**config.mk**
```make
export PLATFORM = asap7
export DESIGN_NAME = tick_scheduler
export DESIGN_NICKNAME = d
export VERILOG_FILES = /design/src/rtl/tick_scheduler.sv
export SDC_FILE = /design/constraint.sdc
export NUM_CORES = 1
export LEC_CHECK = 0
export BUFFER_PORTS_ARGS = -buffer_cell BUFx3_ASAP7_75t_R
export CORE_MARGIN = 1
export CORE_UTILIZATION = 52
export CORNER = WC
export DETAILED_ROUTE_END_ITERATION = 12
export PLACE_DENSITY = 0.75
export SYNTH_ARGS = -nofsm -noshare
export SYNTH_HDL_FRONTEND = slang
export SYNTH_SLANG_ARGS = --single-unit
```
**constraint.sdc**
```tcl
# times in ps, capacitances in fF
create_clock -name clk -period 1050 [get_ports clk]
set_input_delay 52.5 -clock clk [delete_from_list [all_inputs] [get_ports clk]]
set_output_delay 52.5 -clock clk [all_outputs]
set_load 1 [all_outputs]
```
**src/rtl/tick_scheduler.sv**
```systemverilog
// tick_scheduler: gates raw 1 s / 50 ms / 1 ms ticks through a RUN/PAUSE/STEP
// control FSM and a slow-motion prescaler, then serialises surviving ticks into
// one valid/ready event stream (priority speed > 1 s > scan), counting drops.
//
// Ports:
//   clk, rst              clock, asynchronous active-low reset
//   tick_1sec/speed/scan  raw 1-cycle tick pulses
//   pause_btn, step_btn   debounced levels; rising edges act
//   slow_sel              prescale divide 2^slow_sel for speed and 1 s ticks
//   eng_ready             engine accepts the presented event this cycle
//   evt_valid, evt_id     event stream (0 scan, 1 speed, 2 1 s)
//   paused                high in PAUSE or STEP
//   overrun, drop_cnt     drop pulse and saturating drop count
module tick_scheduler #(
  parameter int unsigned DROP_W = 8
) (
  input  logic              clk,
  input  logic              rst,
  input  logic              tick_1sec,
  input  logic              tick_speed,
  input  logic              tick_scan,
  input  logic              pause_btn,
  input  logic              step_btn,
  input  logic [1:0]        slow_sel,
  input  logic              eng_ready,
  output logic              evt_valid,
  output logic [1:0]        evt_id,
  output logic              paused,
  output logic              overrun,
  output logic [DROP_W-1:0] drop_cnt
);

  localparam int unsigned CNT_W = 3;
  localparam int unsigned SUM_W = DROP_W + 2;
  localparam logic [SUM_W-1:0] DROP_MAX = {2'b00, {DROP_W{1'b1}}};

  localparam logic [1:0] ID_SCAN  = 2'd0;
  localparam logic [1:0] ID_SPEED = 2'd1;
  localparam logic [1:0] ID_SEC   = 2'd2;

  typedef enum logic [1:0] {ST_RUN, ST_PAUSE, ST_STEP} state_e;

  state_e             state_q, state_d;
  logic               pause_prev_q, step_prev_q;
  logic [CNT_W-1:0]   spd_cnt_q, spd_cnt_d;
  logic [CNT_W-1:0]   sec_cnt_q, sec_cnt_d;
  logic [2:0]         pend_q, pend_d;
  logic               evt_valid_q, evt_valid_d;
  logic [1:0]         evt_id_q, evt_id_d;
  logic               paused_q, paused_d;
  logic               overrun_q, overrun_d;
  logic [DROP_W-1:0]  drop_cnt_q, drop_cnt_d;

  logic               pause_edge, step_edge;
  logic [CNT_W-1:0]   mask;
  logic [2:0]         gated, clr, keep, drop;
  logic [SUM_W-1:0]   drop_sum;

  // Button rising edges; prev regs reset high so a held button gives no edge
  always_comb begin
    pause_edge = pause_btn & ~pause_prev_q;
    step_edge  = step_btn & ~step_prev_q;
  end

  // State register
  always_ff @(posedge clk or negedge rst) begin
    if (!rst) state_q <= ST_RUN;
    else      state_q <= state_d;
  end

  // Next-state logic; in STEP a pause edge wins over a coincident speed tick
  always_comb begin
    state_d = state_q;
    unique case (state_q)
      ST_RUN:   if (pause_edge) state_d = ST_PAUSE;
      ST_PAUSE: begin
        if (pause_edge)     state_d = ST_RUN;
        else if (step_edge) state_d = ST_STEP;
      end
      ST_STEP: begin
        if (pause_edge)      state_d = ST_RUN;
        else if (tick_speed) state_d = ST_PAUSE;
      end
      default:  state_d = ST_RUN;
    endcase
  end

  // FSM outputs: tick gating, prescaler advance and the paused flag
  always_comb begin
    gated     = 3'b000;
    spd_cnt_d = spd_cnt_q;
    sec_cnt_d = sec_cnt_q;
    paused_d  = (state_d != ST_RUN);
    unique case (slow_sel)
      2'd0:    mask = 3'b000;
      2'd1:    mask = 3'b001;
      2'd2:    mask = 3'b011;
      default: mask = 3'b111;
    endcase
    gated[ID_SCAN] = tick_scan;
    if (state_q == ST_RUN) begin
      if (tick_speed) begin
        gated[ID_SPEED] = ((spd_cnt_q & mask) == 3'd0);
        spd_cnt_d       = spd_cnt_q + 3'd1;
      end
      if (tick_1sec) begin
        gated[ID_SEC] = ((sec_cnt_q & mask) == 3'd0);
        sec_cnt_d     = sec_cnt_q + 3'd1;
      end
    end else if (state_q == ST_STEP) begin
      // single step bypasses the prescaler
      gated[ID_SPEED] = tick_speed & ~pause_edge;
    end
  end

  // Output load, pending flags and drop accounting
  always_comb begin
    clr         = 3'b000;
    evt_valid_d = evt_valid_q;
    evt_id_d    = evt_id_q;
    if (!evt_valid_q || eng_ready) begin
      if (pend_q[ID_SPEED]) begin
        evt_valid_d = 1'b1; evt_id_d = ID_SPEED; clr[ID_SPEED] = 1'b1;
      end else if (pend_q[ID_SEC]) begin
        evt_valid_d = 1'b1; evt_id_d = ID_SEC;   clr[ID_SEC]   = 1'b1;
      end else if (pend_q[ID_SCAN]) begin
        evt_valid_d = 1'b1; evt_id_d = ID_SCAN;  clr[ID_SCAN]  = 1'b1;
      end else begin
        evt_valid_d = 1'b0;
      end
    end
    keep      = pend_q & ~clr;
    drop      = gated & keep;
    pend_d    = keep | gated;
    overrun_d = |drop;
    drop_sum  = {2'b00, drop_cnt_q} + SUM_W'(drop[0]) + SUM_W'(drop[1])
              + SUM_W'(drop[2]);
    drop_cnt_d = (drop_sum > DROP_MAX) ? DROP_MAX[DROP_W-1:0]
                                       : drop_sum[DROP_W-1:0];
  end

  // Datapath registers
  always_ff @(posedge clk or negedge rst) begin
    if (!rst) begin
      pause_prev_q <= 1'b1;
      step_prev_q  <= 1'b1;
      spd_cnt_q    <= '0;
      sec_cnt_q    <= '0;
      pend_q       <= '0;
      evt_valid_q  <= 1'b0;
      evt_id_q     <= '0;
      paused_q     <= 1'b0;
      overrun_q    <= 1'b0;
      drop_cnt_q   <= '0;
    end else begin
      pause_prev_q <= pause_btn;
      step_prev_q  <= step_btn;
      spd_cnt_q    <= spd_cnt_d;
      sec_cnt_q    <= sec_cnt_d;
      pend_q       <= pend_d;
      evt_valid_q  <= evt_valid_d;
      evt_id_q     <= evt_id_d;
      paused_q     <= paused_d;
      overrun_q    <= overrun_d;
      drop_cnt_q   <= drop_cnt_d;
    end
  end

  assign evt_valid = evt_valid_q;
  assign evt_id    = evt_id_q;
  assign paused    = paused_q;
  assign overrun   = overrun_q;
  assign drop_cnt  = drop_cnt_q;

endmodule
```
**asap7_excerpts/config.mk**
```make
# Some lines of asap7/config.mk
# A value set with ?= is a default, which the design's own settings replace.
export DONT_USE_CELLS          = *x1p*_ASAP7* *xp*_ASAP7*
export DONT_USE_CELLS          += SDF* ICG*
export IO_PLACER_H             ?= M4
export IO_PLACER_V             ?= M5
export PLACE_DENSITY ?= 0.60
export MIN_ROUTING_LAYER       ?= M2
export MIN_CLK_ROUTING_LAYER   ?= M4
export MAX_ROUTING_LAYER       ?= M7
```
**asap7_excerpts/tech.lef**
```lef
# Some lines of asap7/lef/asap7_tech_1x_201209.lef
LAYER M1
  TYPE ROUTING ;
  DIRECTION VERTICAL ;
  PITCH 0.036 ;
  WIDTH 0.018 ;
END M1
LAYER M2
  TYPE ROUTING ;
  DIRECTION HORIZONTAL ;
  WIDTH 0.018 ;
  PITCH 0.045 0.036 ;
END M2
LAYER M3
  TYPE ROUTING ;
  DIRECTION VERTICAL ;
  PITCH 0.036 ;
  WIDTH 0.018 ;
END M3
LAYER M4
  TYPE ROUTING ;
  DIRECTION HORIZONTAL ;
  PITCH 0.048 ;
  WIDTH 0.024 ;
END M4
LAYER M5
  TYPE ROUTING ;
  DIRECTION VERTICAL ;
  PITCH 0.048 ;
  WIDTH 0.024 ;
END M5
LAYER M6
  TYPE ROUTING ;
  DIRECTION HORIZONTAL ;
  PITCH 0.064 ;
  WIDTH 0.032 ;
END M6
LAYER M7
  TYPE ROUTING ;
  DIRECTION VERTICAL ;
  PITCH 0.064 ;
  WIDTH 0.032 ;
  TYPE ROUTING ;
  DIRECTION VERTICAL ;
END M7
# Some lines of asap7/lef/asap7sc7p5t_28_R_1x_220121a.lef
SITE asap7sc7p5t
  CLASS CORE ;
  SIZE 0.054 BY 0.270 ;
END asap7sc7p5t
```
**asap7_excerpts/setRC.tcl**
```tcl
# Some lines of asap7/setRC.tcl
# Resistance in kohm and capacitance in fF, per um of wire. Final timing uses extracted values instead.
set_layer_rc -layer M2 -resistance 4.62311E-02 -capacitance 1.84542E-01
set_layer_rc -layer M3 -resistance 3.63251E-02 -capacitance 1.53955E-01
set_layer_rc -layer M4 -resistance 2.03083E-02 -capacitance 1.89434E-01
set_layer_rc -layer M5 -resistance 1.93005E-02 -capacitance 1.71593E-01
set_layer_rc -layer M6 -resistance 1.18619E-02 -capacitance 1.76146E-01
set_layer_rc -layer M7 -resistance 1.25311E-02 -capacitance 1.47030E-01
set_wire_rc -signal -resistance 3.23151E-02 -capacitance 1.73323E-01
set_wire_rc -clock -resistance 5.13971E-02 -capacitance 1.44549E-01
```
**asap7_excerpts/cells.lib**
```liberty
/* Parts of the Liberty data used for synthesis and timing (excerpt, values as in the source).
   Cells: for some kinds of gate, the type with the most instances after synthesis (run 1). It also
   covers part of the worst setup path after synthesis (run 1). Delay tables are given for some arcs
   of that path, cut to the rows and columns near its slews and loads. Where several tables fit an
   arc's edges, the slowest sets its delay; tables that set no delay on this path are left out. The
   other tables are samples, cut to their first index points. All files have the units and
   conditions of the first. Everything else is left out. */
/* asap7/lib/NLDM/asap7sc7p5t_AO_RVT_SS_nldm_211120.lib.gz */
library (asap7sc7p5t_AO_RVT_SS_nldm_211120) {
  delay_model : table_lookup;
  capacitive_load_unit (1,ff);
  leakage_power_unit : "1pW";
  time_unit : "1ps";
  voltage_unit : "1V";
  input_threshold_pct_fall : 50;
  input_threshold_pct_rise : 50;
  nom_temperature : 100;
  nom_voltage : 0.63;
  output_threshold_pct_fall : 50;
  output_threshold_pct_rise : 50;
  slew_lower_threshold_pct_fall : 10;
  slew_lower_threshold_pct_rise : 10;
  slew_upper_threshold_pct_fall : 90;
  slew_upper_threshold_pct_rise : 90;
  operating_conditions (PVT_0P63V_100C) {
    process : 1;
    temperature : 100;
    voltage : 0.63;
  }
  cell (AO21x1_ASAP7_75t_R) {
    area : 0.08748;
    leakage_power () {
      value : 1595.57;
    }
    pin (Y) {
      direction : output;
      function : "(A1 * A2) + (B)";
      max_capacitance : 46.08;
    }
    pin (A1) {
      direction : input;
      capacitance : 0.514506;
    }
    pin (A2) {
      direction : input;
      capacitance : 0.528252;
    }
    pin (B) {
      direction : input;
      capacitance : 0.529141;
    }
  }
}
/* asap7/lib/NLDM/asap7sc7p5t_INVBUF_RVT_SS_nldm_220122.lib.gz */
library (asap7sc7p5t_INVBUF_RVT_SS_nldm_211120) {
  lu_table_template (delay_template_7x7_x1) {
    variable_1 : input_net_transition;
    variable_2 : total_output_net_capacitance;
  }
  power_lut_template (power_template_7x7_x1) {
    variable_1 : input_transition_time;
    variable_2 : total_output_net_capacitance;
  }
  cell (INVx1_ASAP7_75t_R) {
    area : 0.04374;
    leakage_power () {
      value : 707.158;
    }
    pin (Y) {
      direction : output;
      function : "!A";
      max_capacitance : 46.08;
      timing () {
        related_pin : "A";
        timing_sense : negative_unate;
        timing_type : combinational;
        cell_fall (delay_template_7x7_x1) {
          index_1 ("5, 10, 20, 40, 80, 160, 320");
          index_2 ("0.72, 1.44");
          values ( \
            "8.10077, 11.6397", \
            "10.0385, 13.475", \
            "13.3213, 17.2632", \
            "17.9629, 23.5335", \
            "24.2246, 32.2549", \
            "32.7812, 43.8698", \
            "43.8774, 59.4999" \
          );
        }
      }
      internal_power () {
        related_pin : "A";
        rise_power (power_template_7x7_x1) {
          index_1 ("5, 10");
          index_2 ("0.72, 1.44");
          values ( \
            "0.0958784, 0.0973585", \
            "0.0931376, 0.0952473" \
          );
        }
      }
    }
    pin (A) {
      direction : input;
      capacitance : 0.578766;
    }
  }
}
/* asap7/lib/NLDM/asap7sc7p5t_OA_RVT_SS_nldm_211120.lib.gz */
library (asap7sc7p5t_OA_RVT_SS_nldm_211120) {
  lu_table_template (delay_template_7x7_x1) {
    variable_1 : input_net_transition;
    variable_2 : total_output_net_capacitance;
  }
  cell (OA21x2_ASAP7_75t_R) {
    area : 0.10206;
    leakage_power () {
      value : 2495.68;
    }
    pin (Y) {
      direction : output;
      function : "(A1 * B) + (A2 * B)";
      max_capacitance : 92.16;
    }
    pin (A1) {
      direction : input;
      capacitance : 0.513005;
    }
    pin (A2) {
      direction : input;
      capacitance : 0.542924;
    }
    pin (B) {
      direction : input;
      capacitance : 0.531608;
    }
  }
  cell (OAI21x1_ASAP7_75t_R) {
    area : 0.11664;
    pin (Y) {
      direction : output;
      function : "(!A1 * !A2) + (!B)";
      max_capacitance : 46.08;
      timing () {
        related_pin : "B";
        timing_sense : negative_unate;
        timing_type : combinational;
        when : "(!A1 * A2)";
        cell_rise (delay_template_7x7_x1) {
          index_1 ("20, 40, 80, 160");
          index_2 ("0.72, 1.44, 2.88");
          values ( \
            "13.127, 16.0985, 20.9088", \
            "17.3281, 21.4782, 27.9025", \
            "22.5273, 28.4069, 37.5461", \
            "29.4795, 37.3772, 49.853" \
          );
        }
      }
    }
    pin (A1) {
      direction : input;
      capacitance : 1.02824;
    }
    pin (A2) {
      direction : input;
      capacitance : 0.874367;
    }
    pin (B) {
      direction : input;
      capacitance : 1.16756;
    }
  }
}
/* asap7/lib/NLDM/asap7sc7p5t_SEQ_RVT_SS_nldm_220123.lib */
library (asap7sc7p5t_SEQ_RVT_SS_nldm_220123) {
  lu_table_template (delay_template_7x7) {
    variable_1 : input_net_transition;
    variable_2 : total_output_net_capacitance;
  }
  power_lut_template (passive_power_template_7x1) {
    variable_1 : input_transition_time;
  }
  cell (DFFASRHQNx1_ASAP7_75t_R) {
    area : 0.37908;
    leakage_power () {
      value : 4004.39;
    }
    pin (QN) {
      direction : output;
      function : "IQN";
      max_capacitance : 46.08;
      timing () {
        related_pin : "CLK";
        timing_sense : non_unate;
        timing_type : rising_edge;
        cell_rise (delay_template_7x7) {
          index_1 ("5, 10");
          index_2 ("1.44, 2.88, 5.76");
          values ( \
            "83.5419, 97.0244, 119.339", \
            "85.3986, 98.8772, 121.191" \
          );
        }
      }
    }
    pin (CLK) {
      direction : input;
      capacitance : 0.433982;
      internal_power () {
        when : "(!D * !RESETN * !SETN * !QN)";
        rise_power (passive_power_template_7x1) {
          index_1 ("5, 10");
          values ( \
            "0.212268, 0.210696" \
          );
        }
      }
    }
    pin (D) {
      direction : input;
      capacitance : 0.527811;
    }
    pin (RESETN) {
      direction : input;
      capacitance : 0.704025;
    }
    pin (SETN) {
      direction : input;
      capacitance : 1.02641;
    }
    ff (IQN,IQNN) {
      clear : "!SETN";
      clocked_on : "CLK";
      next_state : "!D";
      preset : "!RESETN";
    }
  }
}
/* asap7/lib/NLDM/asap7sc7p5t_SIMPLE_RVT_SS_nldm_211120.lib.gz */
library (asap7sc7p5t_SIMPLE_RVT_SS_nldm_211120) {
  lu_table_template (delay_template_7x7_x1) {
    variable_1 : input_net_transition;
    variable_2 : total_output_net_capacitance;
  }
  cell (FAx1_ASAP7_75t_R) {
    area : 0.20412;
    pin (CON) {
      direction : output;
      function : "(!A * !B) + (!A * !CI) + (!B * !CI)";
      max_capacitance : 46.08;
      timing () {
        related_pin : "CI";
        timing_sense : negative_unate;
        timing_type : combinational;
        when : "(!A * B)";
        cell_rise (delay_template_7x7_x1) {
          index_1 ("20, 40, 80");
          index_2 ("1.44, 2.88, 5.76");
          values ( \
            "41.5366, 60.1928, 97.097", \
            "47.5405, 66.3862, 103.154", \
            "60.1423, 78.7871, 115.905" \
          );
        }
      }
    }
    pin (SN) {
      direction : output;
      function : "(A * B * !CI) + (A * !B * CI) + (!A * B * CI) + (!A * !B * !CI)";
      max_capacitance : 46.08;
    }
    pin (A) {
      direction : input;
      capacitance : 1.68142;
    }
    pin (B) {
      direction : input;
      capacitance : 1.83977;
    }
    pin (CI) {
      direction : input;
      capacitance : 1.3961;
    }
  }
  cell (NOR3x2_ASAP7_75t_R) {
    area : 0.2916;
    pin (Y) {
      direction : output;
      function : "(!A * !B * !C)";
      max_capacitance : 92.16;
      timing () {
        related_pin : "C";
        timing_sense : negative_unate;
        timing_type : combinational;
        cell_rise (delay_template_7x7_x1) {
          index_1 ("40, 80, 160");
          index_2 ("2.88, 5.76, 11.52");
          values ( \
            "30.8963, 40.4492, 59.0229", \
            "35.7859, 46.6623, 66.4519", \
            "40.7538, 53.885, 76.8493" \
          );
        }
      }
    }
    pin (A) {
      direction : input;
      capacitance : 2.50344;
    }
    pin (B) {
      direction : input;
      capacitance : 2.43679;
    }
    pin (C) {
      direction : input;
      capacitance : 2.24021;
    }
  }
  cell (OR2x2_ASAP7_75t_R) {
    area : 0.08748;
    leakage_power () {
      value : 1874.86;
    }
    pin (Y) {
      direction : output;
      function : "(A) + (B)";
      max_capacitance : 92.16;
    }
    pin (A) {
      direction : input;
      capacitance : 0.473034;
    }
    pin (B) {
      direction : input;
      capacitance : 0.486821;
    }
  }
  cell (OR5x1_ASAP7_75t_R) {
    area : 0.11664;
    pin (Y) {
      direction : output;
      function : "(A) + (B) + (C) + (D) + (E)";
      max_capacitance : 46.08;
      timing () {
        related_pin : "B";
        timing_sense : positive_unate;
        timing_type : combinational;
        cell_fall (delay_template_7x7_x1) {
          index_1 ("20, 40");
          index_2 ("1.44, 2.88, 5.76");
          values ( \
            "73.1558, 84.3325, 102.435", \
            "76.8357, 87.997, 106.074" \
          );
        }
      }
    }
    pin (A) {
      direction : input;
      capacitance : 0.483058;
    }
    pin (B) {
      direction : input;
      capacitance : 0.434739;
    }
    pin (C) {
      direction : input;
      capacitance : 0.433194;
    }
    pin (D) {
      direction : input;
      capacitance : 0.434474;
    }
    pin (E) {
      direction : input;
      capacitance : 0.47167;
    }
  }
}
```
# Cells and area after synthesis (run 1), for the excerpt's cell types
[synth_cells_by_type]
columns = ["lib_cell", "count", "total_area_um2"]
rows = [
  ["INVx1", 30, 1.312],
  ["DFFASRHQNx1", 26, 9.856],
  ["OA21x2", 10, 1.021],
  ["AO21x1", 7, 0.612],
  ["OR2x2", 6, 0.525],
  ["OAI21x1", 3, 0.350],
  ["FAx1", 2, 0.408],
  ["NOR3x2", 1, 0.292],
  ["OR5x1", 1, 0.117],
  ["types not in the excerpt (19)", 42, 4.622],
  ["all cells", 128, 19.114],
]

# Cell delays on the worst setup path before layout (run 1)
# Ideal clock, no wire load.
[synth_launch]
kind = "reg2reg"
launch_clk_at_ps = 0.0
[synth_arcs]
columns = ["lib_cell", "arc", "edges", "input_transition_ps", "fanout", "load_cap_fF", "cell_delay_ps"]
rows = [
  ["DFFASRHQNx1", "CLK to QN", "rise to rise", 0.0, 7, 4.15, 105.0],
  ["AND3x4", "A to Y", "rise to rise", 79.2, 4, 2.79, 56.6],
  ["OA21x2", "B to Y", "rise to rise", 23.8, 1, 0.53, 32.5],
  ["OA21x2", "B to Y", "rise to rise", 13.9, 3, 1.49, 33.9],
  ["INVx1", "A to Y", "rise to fall", 19.5, 1, 0.51, 12.0],
  ["OR3x1", "B to Y", "fall to fall", 10.9, 1, 1.40, 48.9],
  ["FAx1", "CI to SN", "fall to rise", 26.7, 2, 1.50, 78.9],
  ["NAND2x1", "A to Y", "rise to fall", 93.4, 1, 1.40, 29.7],
  ["FAx1", "CI to CON", "fall to rise", 29.4, 3, 1.97, 51.2],
  ["INVx1", "A to Y", "rise to fall", 90.7, 2, 0.95, 28.0],
  ["OR5x1", "B to Y", "fall to fall", 30.2, 4, 3.84, 92.2],
  ["NOR3x2", "C to Y", "fall to rise", 58.2, 6, 3.37, 34.8],
  ["AOI211x1", "C to Y", "rise to fall", 48.7, 1, 1.17, 26.4],
  ["OAI21x1", "B to Y", "fall to rise", 40.6, 1, 0.53, 16.3],
]
[synth_path_end]
t_arrival_ps = 646.5
t_required_ps = 1012.1
setup_slack_ps = 365.7

==> results of run 1 <==
[final timing paths]
kind,startpoint,endpoint,slack (ps),cells after the start
max,state_q[0]$_DFF_PN0_,drop_cnt[0]$_DFF_PN0_,329,13
min,rst,evt_id[0]$_DFFE_PN0P_,5,2
max reg2reg,state_q[0]$_DFF_PN0_,drop_cnt[0]$_DFF_PN0_,329,13
min reg2reg,evt_id[0]$_DFFE_PN0P_,evt_id[0]$_DFFE_PN0P_,100,2
max in group asynchronous,rst,pause_prev_q$_DFF_PN1_,971,2
min in group clk,tick_scan,pend_q[0]$_DFF_PN0_,6,2
[power by group through the flow]
| stage | logic [W] | registers (W) | clock network (W) |
|---|---|---|---|
| 6_report | 0.0000429 | 0.0000451 | 0.00000833 |
| 5_1_grt | 0.0000452 | 0.0000459 | 0.00000901 |
| 4_1_cts | 0.0000433 | 0.0000451 | 0.00000852 |
| 3_5_place_dp | 0.0000429 | 0.0000458 | 0 |
| 3_3_place_gp | 0.0000424 | 0.0000454 | 0 |
| 2_1_floorplan | 0.0000323 | 0.0000444 | 0 |
[layout make-up]
class	count	area, um^2	share of cell area, %
inverters	30	1.31	5.48
well taps	44	1.28	5.36
tie cells	26	1.14	4.75
repair buffers	27	2.29	9.57
clock buffers	3	0.219	0.914
multi-input cells	70	7.83	32.7
flip-flops and latches	26	9.86	41.2
[layout by cell type (no fill, tap or decap), types with 2 or more instances in the layout]
master,netlist,routed
AND3x1,5,5
OR2x2,6,6
AO32x1,2,2
NAND2x1,4,4
AOI21x1,2,2
BUFx2,1,8
TIEHIx1,1,26
INVx1,30,30
NOR2x1,3,3
DFFASRHQNx1,26,26
OAI21x1,3,3
OA21x2,10,10
FAx1,2,2
OR3x1,6,6
XNOR2x2,5,5
AO21x1,7,7
BUFx3,0,22
AND2x2,4,4
[registers in the layout (all words and copies together) (netlist names)]
signal        flops
evt_id            2
overrun           1
sec_cnt_q         3
drop_cnt          8
spd_cnt_q         3
pause_prev_q      1
pend_q            3
paused            1
step_prev_q       1
state_q           2
evt_valid         1
[timing repair]
action                    in CTS  in global routing
hold endpoints to repair      28                  0
setup buffers                  0                  0
hold buffers                   5                  0
[kinds of logic after synthesis]
group / after synthesis / synth area share, %
and+or+nand+nor: 35 / 18.6
other: 1 / 0.229
DFF: 26 / 51.6
buffers and inverters: 31 / 7.25
adders and majority gates: 2 / 2.14
AOI/OAI and AO/OA: 27 / 15.2
xor gates and xnor gates: 6 / 5.03
[per-stage QoR]
| stage | cells | hold slack [ps] | total power, W |
|---|---|---|---|
| floorplan | 153 | 9.66 | 0.0000768 |
| global placement | 218 | 60.0 | 0.0000878 |
| detailed placement | 218 | 60.4 | 0.0000887 |
| CTS | 226 | 4.79 | 0.0000969 |
| global route | 226 | 1.16 | 0.000100 |
| finish | 226 | 4.54 | 0.0000963 |
[metal layers]
layer | routed length [um] | vias to the layer above | track usage, %
M7 | 0 | - | 0
M3 | 149 | 70 | 12.0
M4 | 22 | 13 | 1.70
M5 | 13 | 0 | 2.64
M6 | 0 | 0 | 0
M1 | - | 485 | -
M2 | 113 | 703 | 12.7
==> impl_metrics.json, run 1 <==
{
  "cts_buffer_depth": 2,
  "yosysUniqueCellTypes": 28,
  "grt_pass1_wl_um": 502,
  "io_pins": 23,
  "cp_max_fo": 7,
  "grt_max_degree": 27,
  "critical_path.max_stage_delay_ps": 131,
  "synthTopCellsByArea": "DFFASRHQNx1 52%, INVx1 6.9%, OA21x2 5.3%",
  "worstSkewPairLatency_ps": 72,
  "pwr-share-clk_pct": 8.6,
  "fin_area_um2": 23.9,
  "min_period_ps": 721,
  "cp_top_family": "simple AND/OR/NAND/NOR gates",
  "syn_area_per_cell_um2": 0.149,
  "die_y_um": 8.06,
  "skew_ps": 8.15,
  "yosysMostFrequentCell": "INVx1",
  "cp_cell_sequence": "AND3x4, OA21x2, OA21x2, INVx1, OR3x1, FAx1, NAND2x1, FAx1, INVx1, OR5x1, NOR3x2, AOI211x1, OAI21x1",
  "grt_pass1_vias": 1235,
  "setup_ws_ps": 329,
  "synth.top_cell.area_share_pct": 51.6,
  "cp-end-kind": "register",
  "ant_nets": 0,
  "drcViolationCount": 0,
  "grt_setup_unrepaired": "no",
  "num_vias": 1271,
  "wl_um": 299,
  "drt_first_pass_iters": 2,
  "slew_violations": 0,
  "fin_nets": 196,
  "avgViaCountPerCell": 5.62,
  "synth_seq_cells": 26,
  "comb_power_share_pct": 44.6,
  "drtIter0Drc": 8,
  "worstSetupPathType": "register to register",
  "numCtsBuffers": 3,
  "cts.repair.resized": 0,
  "grt_overflow_total": 0,
  "cts-root-buf": "BUFx2",
  "cpMaxStageDelayCell": "DFFASRHQNx1",
  "synth_area_um2": 19.1,
  "period_share_pct": 68.6,
  "path_clk_slew_ps": 61,
  "nFillCells": 189,
  "n_antenna_cell": 0,
  "power.density_nw_per_um2": 4030,
  "hp-class": "input pin to async pin",
  "ctsHtreeMaxLevel": 1,
  "synthCells": 128,
  "initial_core_util_pct": 53.7,
  "ys_seq_area_share_pct": 51.6,
  "required_ps": 1099,
  "pre_cts_slack_ps": 335,
  "tightestPinTransition_ps": 122,
  "io_buffer_count": 22,
  "areaGrowthSynthToFinish_pct": 25.2,
  "p_leak_nw": 209,
  "post_dp_cell_area_um2": 23.3,
  "core_region_area_um2": 35.6,
  "post_drt_wl_per_cell_um": 1.32,
  "setup_tns_ps": 0,
  "critPathBufInv": 2,
  "dp.final_hpwl_um": 243,
  "cp.arrival_ps": 769,
  "cts_tree": "done",
  "final_util_pct": 67.2,
  "synthTopCellsByCount": "30 x INVx1, 26 x DFFASRHQNx1, 10 x OA21x2",
  "die_x_um": 8.06,
  "drive_above_1_share_pct": 33.5,
  "grt_util_all_layers_pct": 5.92,
  "die_area_um2": 65.0,
  "gp_congestion": 0.505,
  "status": "complete, no violations",
  "setup_viol": 0,
  "p_seq_share_pct": 46.8,
  "synthArstFlopShare_pct": 100,
  "switching_share_pct": 33.9,
  "p_sw_w": 0.0000327,
  "internal_power_w": 0.0000635,
  "peakVddDrop_mv": 1.26,
  "ys_warn_count": 1,
  "max_cap_viol_count": 0,
  "yosysTopAreaCell": "DFFASRHQNx1",
  "clock.fmax_ghz": 1.39,
  "cts_sinks": 26,
  "fp-row-count": 22,
  "ys.flop_type": "DFFASRHQNx1",
  "hold_violations": 0,
  "start_kind": "register",
  "max_slew_margin_pct": 61.9
}
(Power assumes the default switching activity.)
==> run 2, diff against run 1 <==
==> constraint.sdc (replaced) <==
# times in ps, capacitances in fF
create_clock -name clk -period 690 [get_ports clk]
set_input_delay 34.5 -clock clk [delete_from_list [all_inputs] [get_ports clk]]
set_output_delay 34.5 -clock clk [all_outputs]
set_load 1 [all_outputs]
==> run 2 against run 1 <==
Against the previous run:
- first-iteration DRC count rose to 3.4 times the previous value
- critical path depth stayed put
- via count up 1.8%
- cell area is 2.7% higher
- register-to-register slack worse by 310 ps
- clock power up 56%
- hold slack improved by 0.50 ps
- critical path type unchanged
- critical endpoint unchanged
==> impl_metrics.json, run 2 (synthesis gave the netlist of run 1 again) <==
{
  "post_drt_wl_per_cell_um": 1.28,
  "top_usage_layer": "M2",
  "grt_use_m3_pct": 12.6,
  "ant_nets": 0,
  "status": "complete, no violations",
  "cts_sinks": 26,
  "die_x_um": 8.06,
  "worstSkewPairLatency_ps": 72,
  "grt_pass1_wl_um": 524,
  "fin_area_um2": 24.6,
  "areaGrowthSynthToFinish_pct": 28.6,
  "post-place-cells": 221,
  "cp_max_fo": 6,
  "max_cap_viol_count": 0,
  "numCtsBuffers": 3,
  "dp.final_hpwl_um": 238,
  "avgViaCountPerCell": 5.51,
  "die_y_um": 8.06,
  "stdcell_count": 235,
  "grt_overflow_total": 0,
  "core_region_area_um2": 35.6,
  "grt_util_all_layers_pct": 6.24,
  "grt_max_degree": 25,
  "grt_pass1_vias": 1258,
  "setup_viol": 0,
  "grt_setup_unrepaired": "yes",
  "post_dp_cell_area_um2": 23.6,
  "num_vias": 1294,
  "required_ps": 736,
  "pre_cts_slack_ps": 23.9,
  "wl_um": 301,
  "hp-class": "input pin to register",
  "p_leak_nw": 219,
  "cp.arrival_ps": 719,
  "m2_usage_pct": 13.3,
  "drtIter0Drc": 27,
  "drcViolationCount": 0,
  "path_clk_slew_ps": 62,
  "mostFrequentLayoutCells": "30 x INVx1, 26 x DFFASRHQNx1, 26 x TIEHIx1",
  "io_pins": 23,
  "n_antenna_cell": 0,
  "power.density_nw_per_um2": 6070,
  "min_period_ps": 672,
  "die_area_um2": 65.0,
  "multi_input_area_um2": 7.83,
  "cts_tree": "done",
  "ctsHtreeMaxLevel": 1,
  "io_buffer_count": 22,
  "clock.fmax_ghz": 1.49,
  "start_kind": "register",
  "seq_area_um2": 9.86,
  "drive_above_1_share_pct": 36.6,
  "grt_util_m4_pct": 1.83,
  "largest_register_ffs": 8,
  "setup_ws_ps": 17.6,
  "cp-end-kind": "register",
  "max_slew_margin_pct": 51.4,
  "skew_ps": 7.07,
  "cts_buffer_depth": 2,
  "gp_congestion": 0.505,
  "worstSetupPathType": "register to register",
  "cts-root-buf": "BUFx2",
  "tightestPinTransition_ps": 155,
  "drt_first_pass_iters": 2,
  "initial_core_util_pct": 53.7,
  "final_util_pct": 69.0,
  "nFillCells": 207,
  "period_share_pct": 97.4,
  "peakVddDrop_mv": 1.90,
  "final_common_cell": "INVx1",
  "fin_nets": 205,
  "fp-row-count": 22,
  "slew_violations": 0,
  "hold_violations": 0,
  "cts.repair.resized": 0
}
[run 2: changes by cell type in the layout (fill, tap and decap cells not counted)]
cell / change
BUFx2: +9
[run 2: layout make-up]
type | count | area share, %
inverters | 30 | 5.34
clock buffers | 3 | 0.890
well taps | 44 | 5.22
multi-input cells | 70 | 31.9
tie cells | 26 | 4.63
flip-flops and latches | 26 | 40.1
repair buffers | 36 | 12.0
[run 2: routing by layer]
metal  wire (um)  vias up
M7             0        -
M6             0        0
M5            15        0
M4            21       15
M3           155       54
M2           109      722
M1             -      503
[run 2: final timing paths]
path / startpoint / endpoint / slack, ps / cells after the start
hold / removal: step_btn / step_prev_q$_DFF_PN1_ / 5 / 3
min in group asynchronous: rst / step_prev_q$_DFF_PN1_ / 26 / 5
max in group asynchronous: rst / pend_q[1]$_DFF_PN0_ / 579 / 5
setup / recovery: state_q[1]$_DFF_PN0_ / drop_cnt[0]$_DFF_PN0_ / 18 / 13
setup reg to reg: state_q[1]$_DFF_PN0_ / drop_cnt[0]$_DFF_PN0_ / 18 / 13
hold reg to reg: evt_id[1]$_DFFE_PN0P_ / evt_id[1]$_DFFE_PN0P_ / 98 / 2
[run 2: critical path, stage by stage (launching register included)]
cell         delay, ps
DFFASRHQNx1        103
AND3x4              49
OA21x2              33
OA21x2              35
INVx1               13
OR3x1               51
FAx1                83
NAND2x1             30
FAx1                40
INVx1               27
OR5x1               96
NOR3x2              38
AOI211x1            28
OAI21x1             17
[run 2: power breakdown]
part           leakage, nW  total [W]  internal (W)  switching [W]
combinational          153  0.0000685     0.0000405      0.0000278
clock                 2.83  0.0000130    0.00000354     0.00000941
sequential            63.4  0.0000678     0.0000544      0.0000133
[run 2: metrics by stage]
step	TNS, ps	power [W]	hold slack, ps
after floorplan	0	0.000117	-8.34
after detailed placement	0	0.000136	42.3
after global placement	0	0.000134	41.9
after CTS	0	0.000149	3.91
final	0	0.000149	5.04
after global routing	-5.28	0.000155	0.511
[run 2: timing repair]
| item | CTS | global route |
|---|---|---|
| setup buffers | 0 | 1 |
| setup endpoints to repair | 0 | 4 |
| hold buffers | 10 | 0 |
| endpoints found under the hold margin | 30 | 0 |
==> run 3, diff against run 2 <==
--- a/config.mk
+++ b/config.mk
@@ -10,6 +10,7 @@
 export CORE_UTILIZATION = 52
 export CORNER = WC
 export DETAILED_ROUTE_END_ITERATION = 12
+export MAX_ROUTING_LAYER = M5
 export PLACE_DENSITY = 0.75
 export SYNTH_ARGS = -nofsm -noshare
 export SYNTH_HDL_FRONTEND = slang
==> run 3 against run 2 <==
Against the previous run:
- maximum frequency is 0.22% higher
- utilization down 0.20 points
- via count is 2.0% lower
- hold slack worse by 0.33 ps
- critical path depth unchanged
- flip-flop and latch count unchanged
- wire length is 4.0% lower
- critical endpoint unchanged
- largest cell class unchanged
- largest power group is now sequential cells
- highest routed layer unchanged
==> impl_metrics.json, run 3 (synthesis gave the netlist of run 1 again) <==
{
  "drtIter0Drc": 18,
  "worstSkewPairLatency_ps": 72,
  "die_y_um": 8.06,
  "slew_violations": 0,
  "post_drt_wl_per_cell_um": 1.24,
  "status": "complete, no violations",
  "required_ps": 734,
  "io_pins": 23,
  "max_cap_viol_count": 0,
  "mostFrequentLayoutCells": "30 x INVx1, 26 x DFFASRHQNx1, 26 x TIEHIx1",
  "dp.final_hpwl_um": 233,
  "grt_pass1_wl_um": 509,
  "wl_m2_um": 110,
  "cp_max_fo": 6,
  "initial_core_util_pct": 53.7,
  "io_buffer_count": 22,
  "grt_pass1_vias": 1241,
  "wl_um": 289,
  "wl_m4_um": 17,
  "ant_nets": 0,
  "die_x_um": 8.06,
  "drt_first_pass_iters": 3,
  "totalPowerFinal_w": 0.000148,
  "max_slew_margin_pct": 50.6,
  "cts-root-buf": "BUFx2",
  "numCtsBuffers": 3,
  "clock.fmax_ghz": 1.49,
  "cpMaxStageDelayCell": "DFFASRHQNx1",
  "final_common_cell": "INVx1",
  "finalHoldWorstSlack_ps": 4.70,
  "cts_sinks": 26,
  "grt_max_degree": 25,
  "num_vias": 1268,
  "hold_violations": 0,
  "cp_cell_sequence": "AND3x4, OA21x2, OA21x2, INVx1, OR3x1, FAx1, NAND2x1, FAx1, INVx1, OR5x1, NOR3x2, AOI211x1, OAI21x1",
  "critPathBufInv": 2,
  "tightestPinTransition_ps": 158,
  "min_period_ps": 671,
  "path_clk_slew_ps": 62,
  "cts_buffer_depth": 2,
  "drcViolationCount": 0,
  "drive_above_1_share_pct": 36.3,
  "grt_setup_unrepaired": "yes",
  "period_share_pct": 97.2,
  "route.m3.wl_um": 146,
  "largest_register_ffs": 8,
  "fin_nets": 204,
  "core_region_area_um2": 35.6,
  "setup_tns_ps": 0,
  "ctsHtreeMaxLevel": 1,
  "n_antenna_cell": 0,
  "hp-class": "input pin to register",
  "cts_tree": "done",
  "avgViaCountPerCell": 5.42,
  "grt_overflow_total": 0,
  "fp-row-count": 22,
  "worstSetupPathType": "register to register",
  "areaGrowthSynthToFinish_pct": 28.2,
  "gp_congestion": 0.537,
  "cts_setup_buffers": 0,
  "fin_area_um2": 24.5,
  "cp_top_family": "simple AND/OR/NAND/NOR gates",
  "skew_ps": 7.12,
  "power.density_nw_per_um2": 6020,
  "post_dp_cell_area_um2": 23.6,
  "p_leak_nw": 218,
  "cp.arrival_ps": 715,
  "die_area_um2": 65.0,
  "cp-end-kind": "register",
  "grt_util_all_layers_pct": 7.79,
  "critical_path.max_stage_delay_ps": 103,
  "peakVddDrop_mv": 1.89,
  "start_kind": "register",
  "setup_viol": 0
}
==> run 3: cell types whose count changed in the layout (fill, tap and decap cells not counted) <==
cell / previous run / this run
BUFx2: 17 / 16
==> run 3: per-layer routing <==
metal	share of wire (%)	track usage, %	vias up
M1	-	-	501
M2	38	13.3	699
M3	51	12.0	53
M4	5.9	1.57	15
M5	4.8	2.38	0
M6	0	-	0
M7	0	-	-
==> run 3: stage by stage <==
step | utilization [%] | worst slack, ps | cells
floorplan | - | 5.66 | 153
global placement | 66.2 | 35.6 | 221
detailed placement | 66.2 | 28.6 | 221
CTS | 68.8 | 15.9 | 234
global route | 68.8 | -7.17 | 234
finish | 68.8 | 19.1 | 234
==> run 3: report_power, final <==
| group | internal (W) | switching, W | leakage [nW] |
|---|---|---|---|
| sequential | 0.0000544 | 0.0000132 | 63.4 |
| clock | 0.00000354 | 0.00000943 | 2.83 |
| combinational | 0.0000396 | 0.0000273 | 152 |
| total | 0.0000975 | 0.0000499 | 218 |
==> run 3: tightest hold or removal path: stages <==
cell and delay [ps]:
BUFx2 23, BUFx3 26, BUFx2 27
==> run 3: final cells by class <==
class                      instances  area, um^2
sequential                        26        9.86
clock buffer                       3       0.219
timing repair buffer              35        2.87
inverter                          30        1.31
fill                             195        11.1
multi-input combinational         70        7.83
tie                               26        1.14
tap                               44        1.28
==> run 3: what timing repair did <==
item,4_1_cts,5_1_grt
gates resized for setup,0,0
hold buffers,10,0
hold endpoints to repair,30,0
endpoints found under the setup margin,0,1
==> run 3: worst paths after layout <==
path	cells past startpoint	slack [ps]	endpoint	startpoint
max	13	19	drop_cnt[0]$_DFF_PN0_	state_q[1]$_DFF_PN0_
min in group asynchronous	5	23	step_prev_q$_DFF_PN1_	rst
max reg2reg	13	19	drop_cnt[0]$_DFF_PN0_	state_q[1]$_DFF_PN0_
min	3	5	step_prev_q$_DFF_PN1_	step_btn
min reg2reg	2	98	evt_id[1]$_DFFE_PN0P_	evt_id[1]$_DFFE_PN0P_
max in group asynchronous	5	578	drop_cnt[6]$_DFF_PN0_	rst
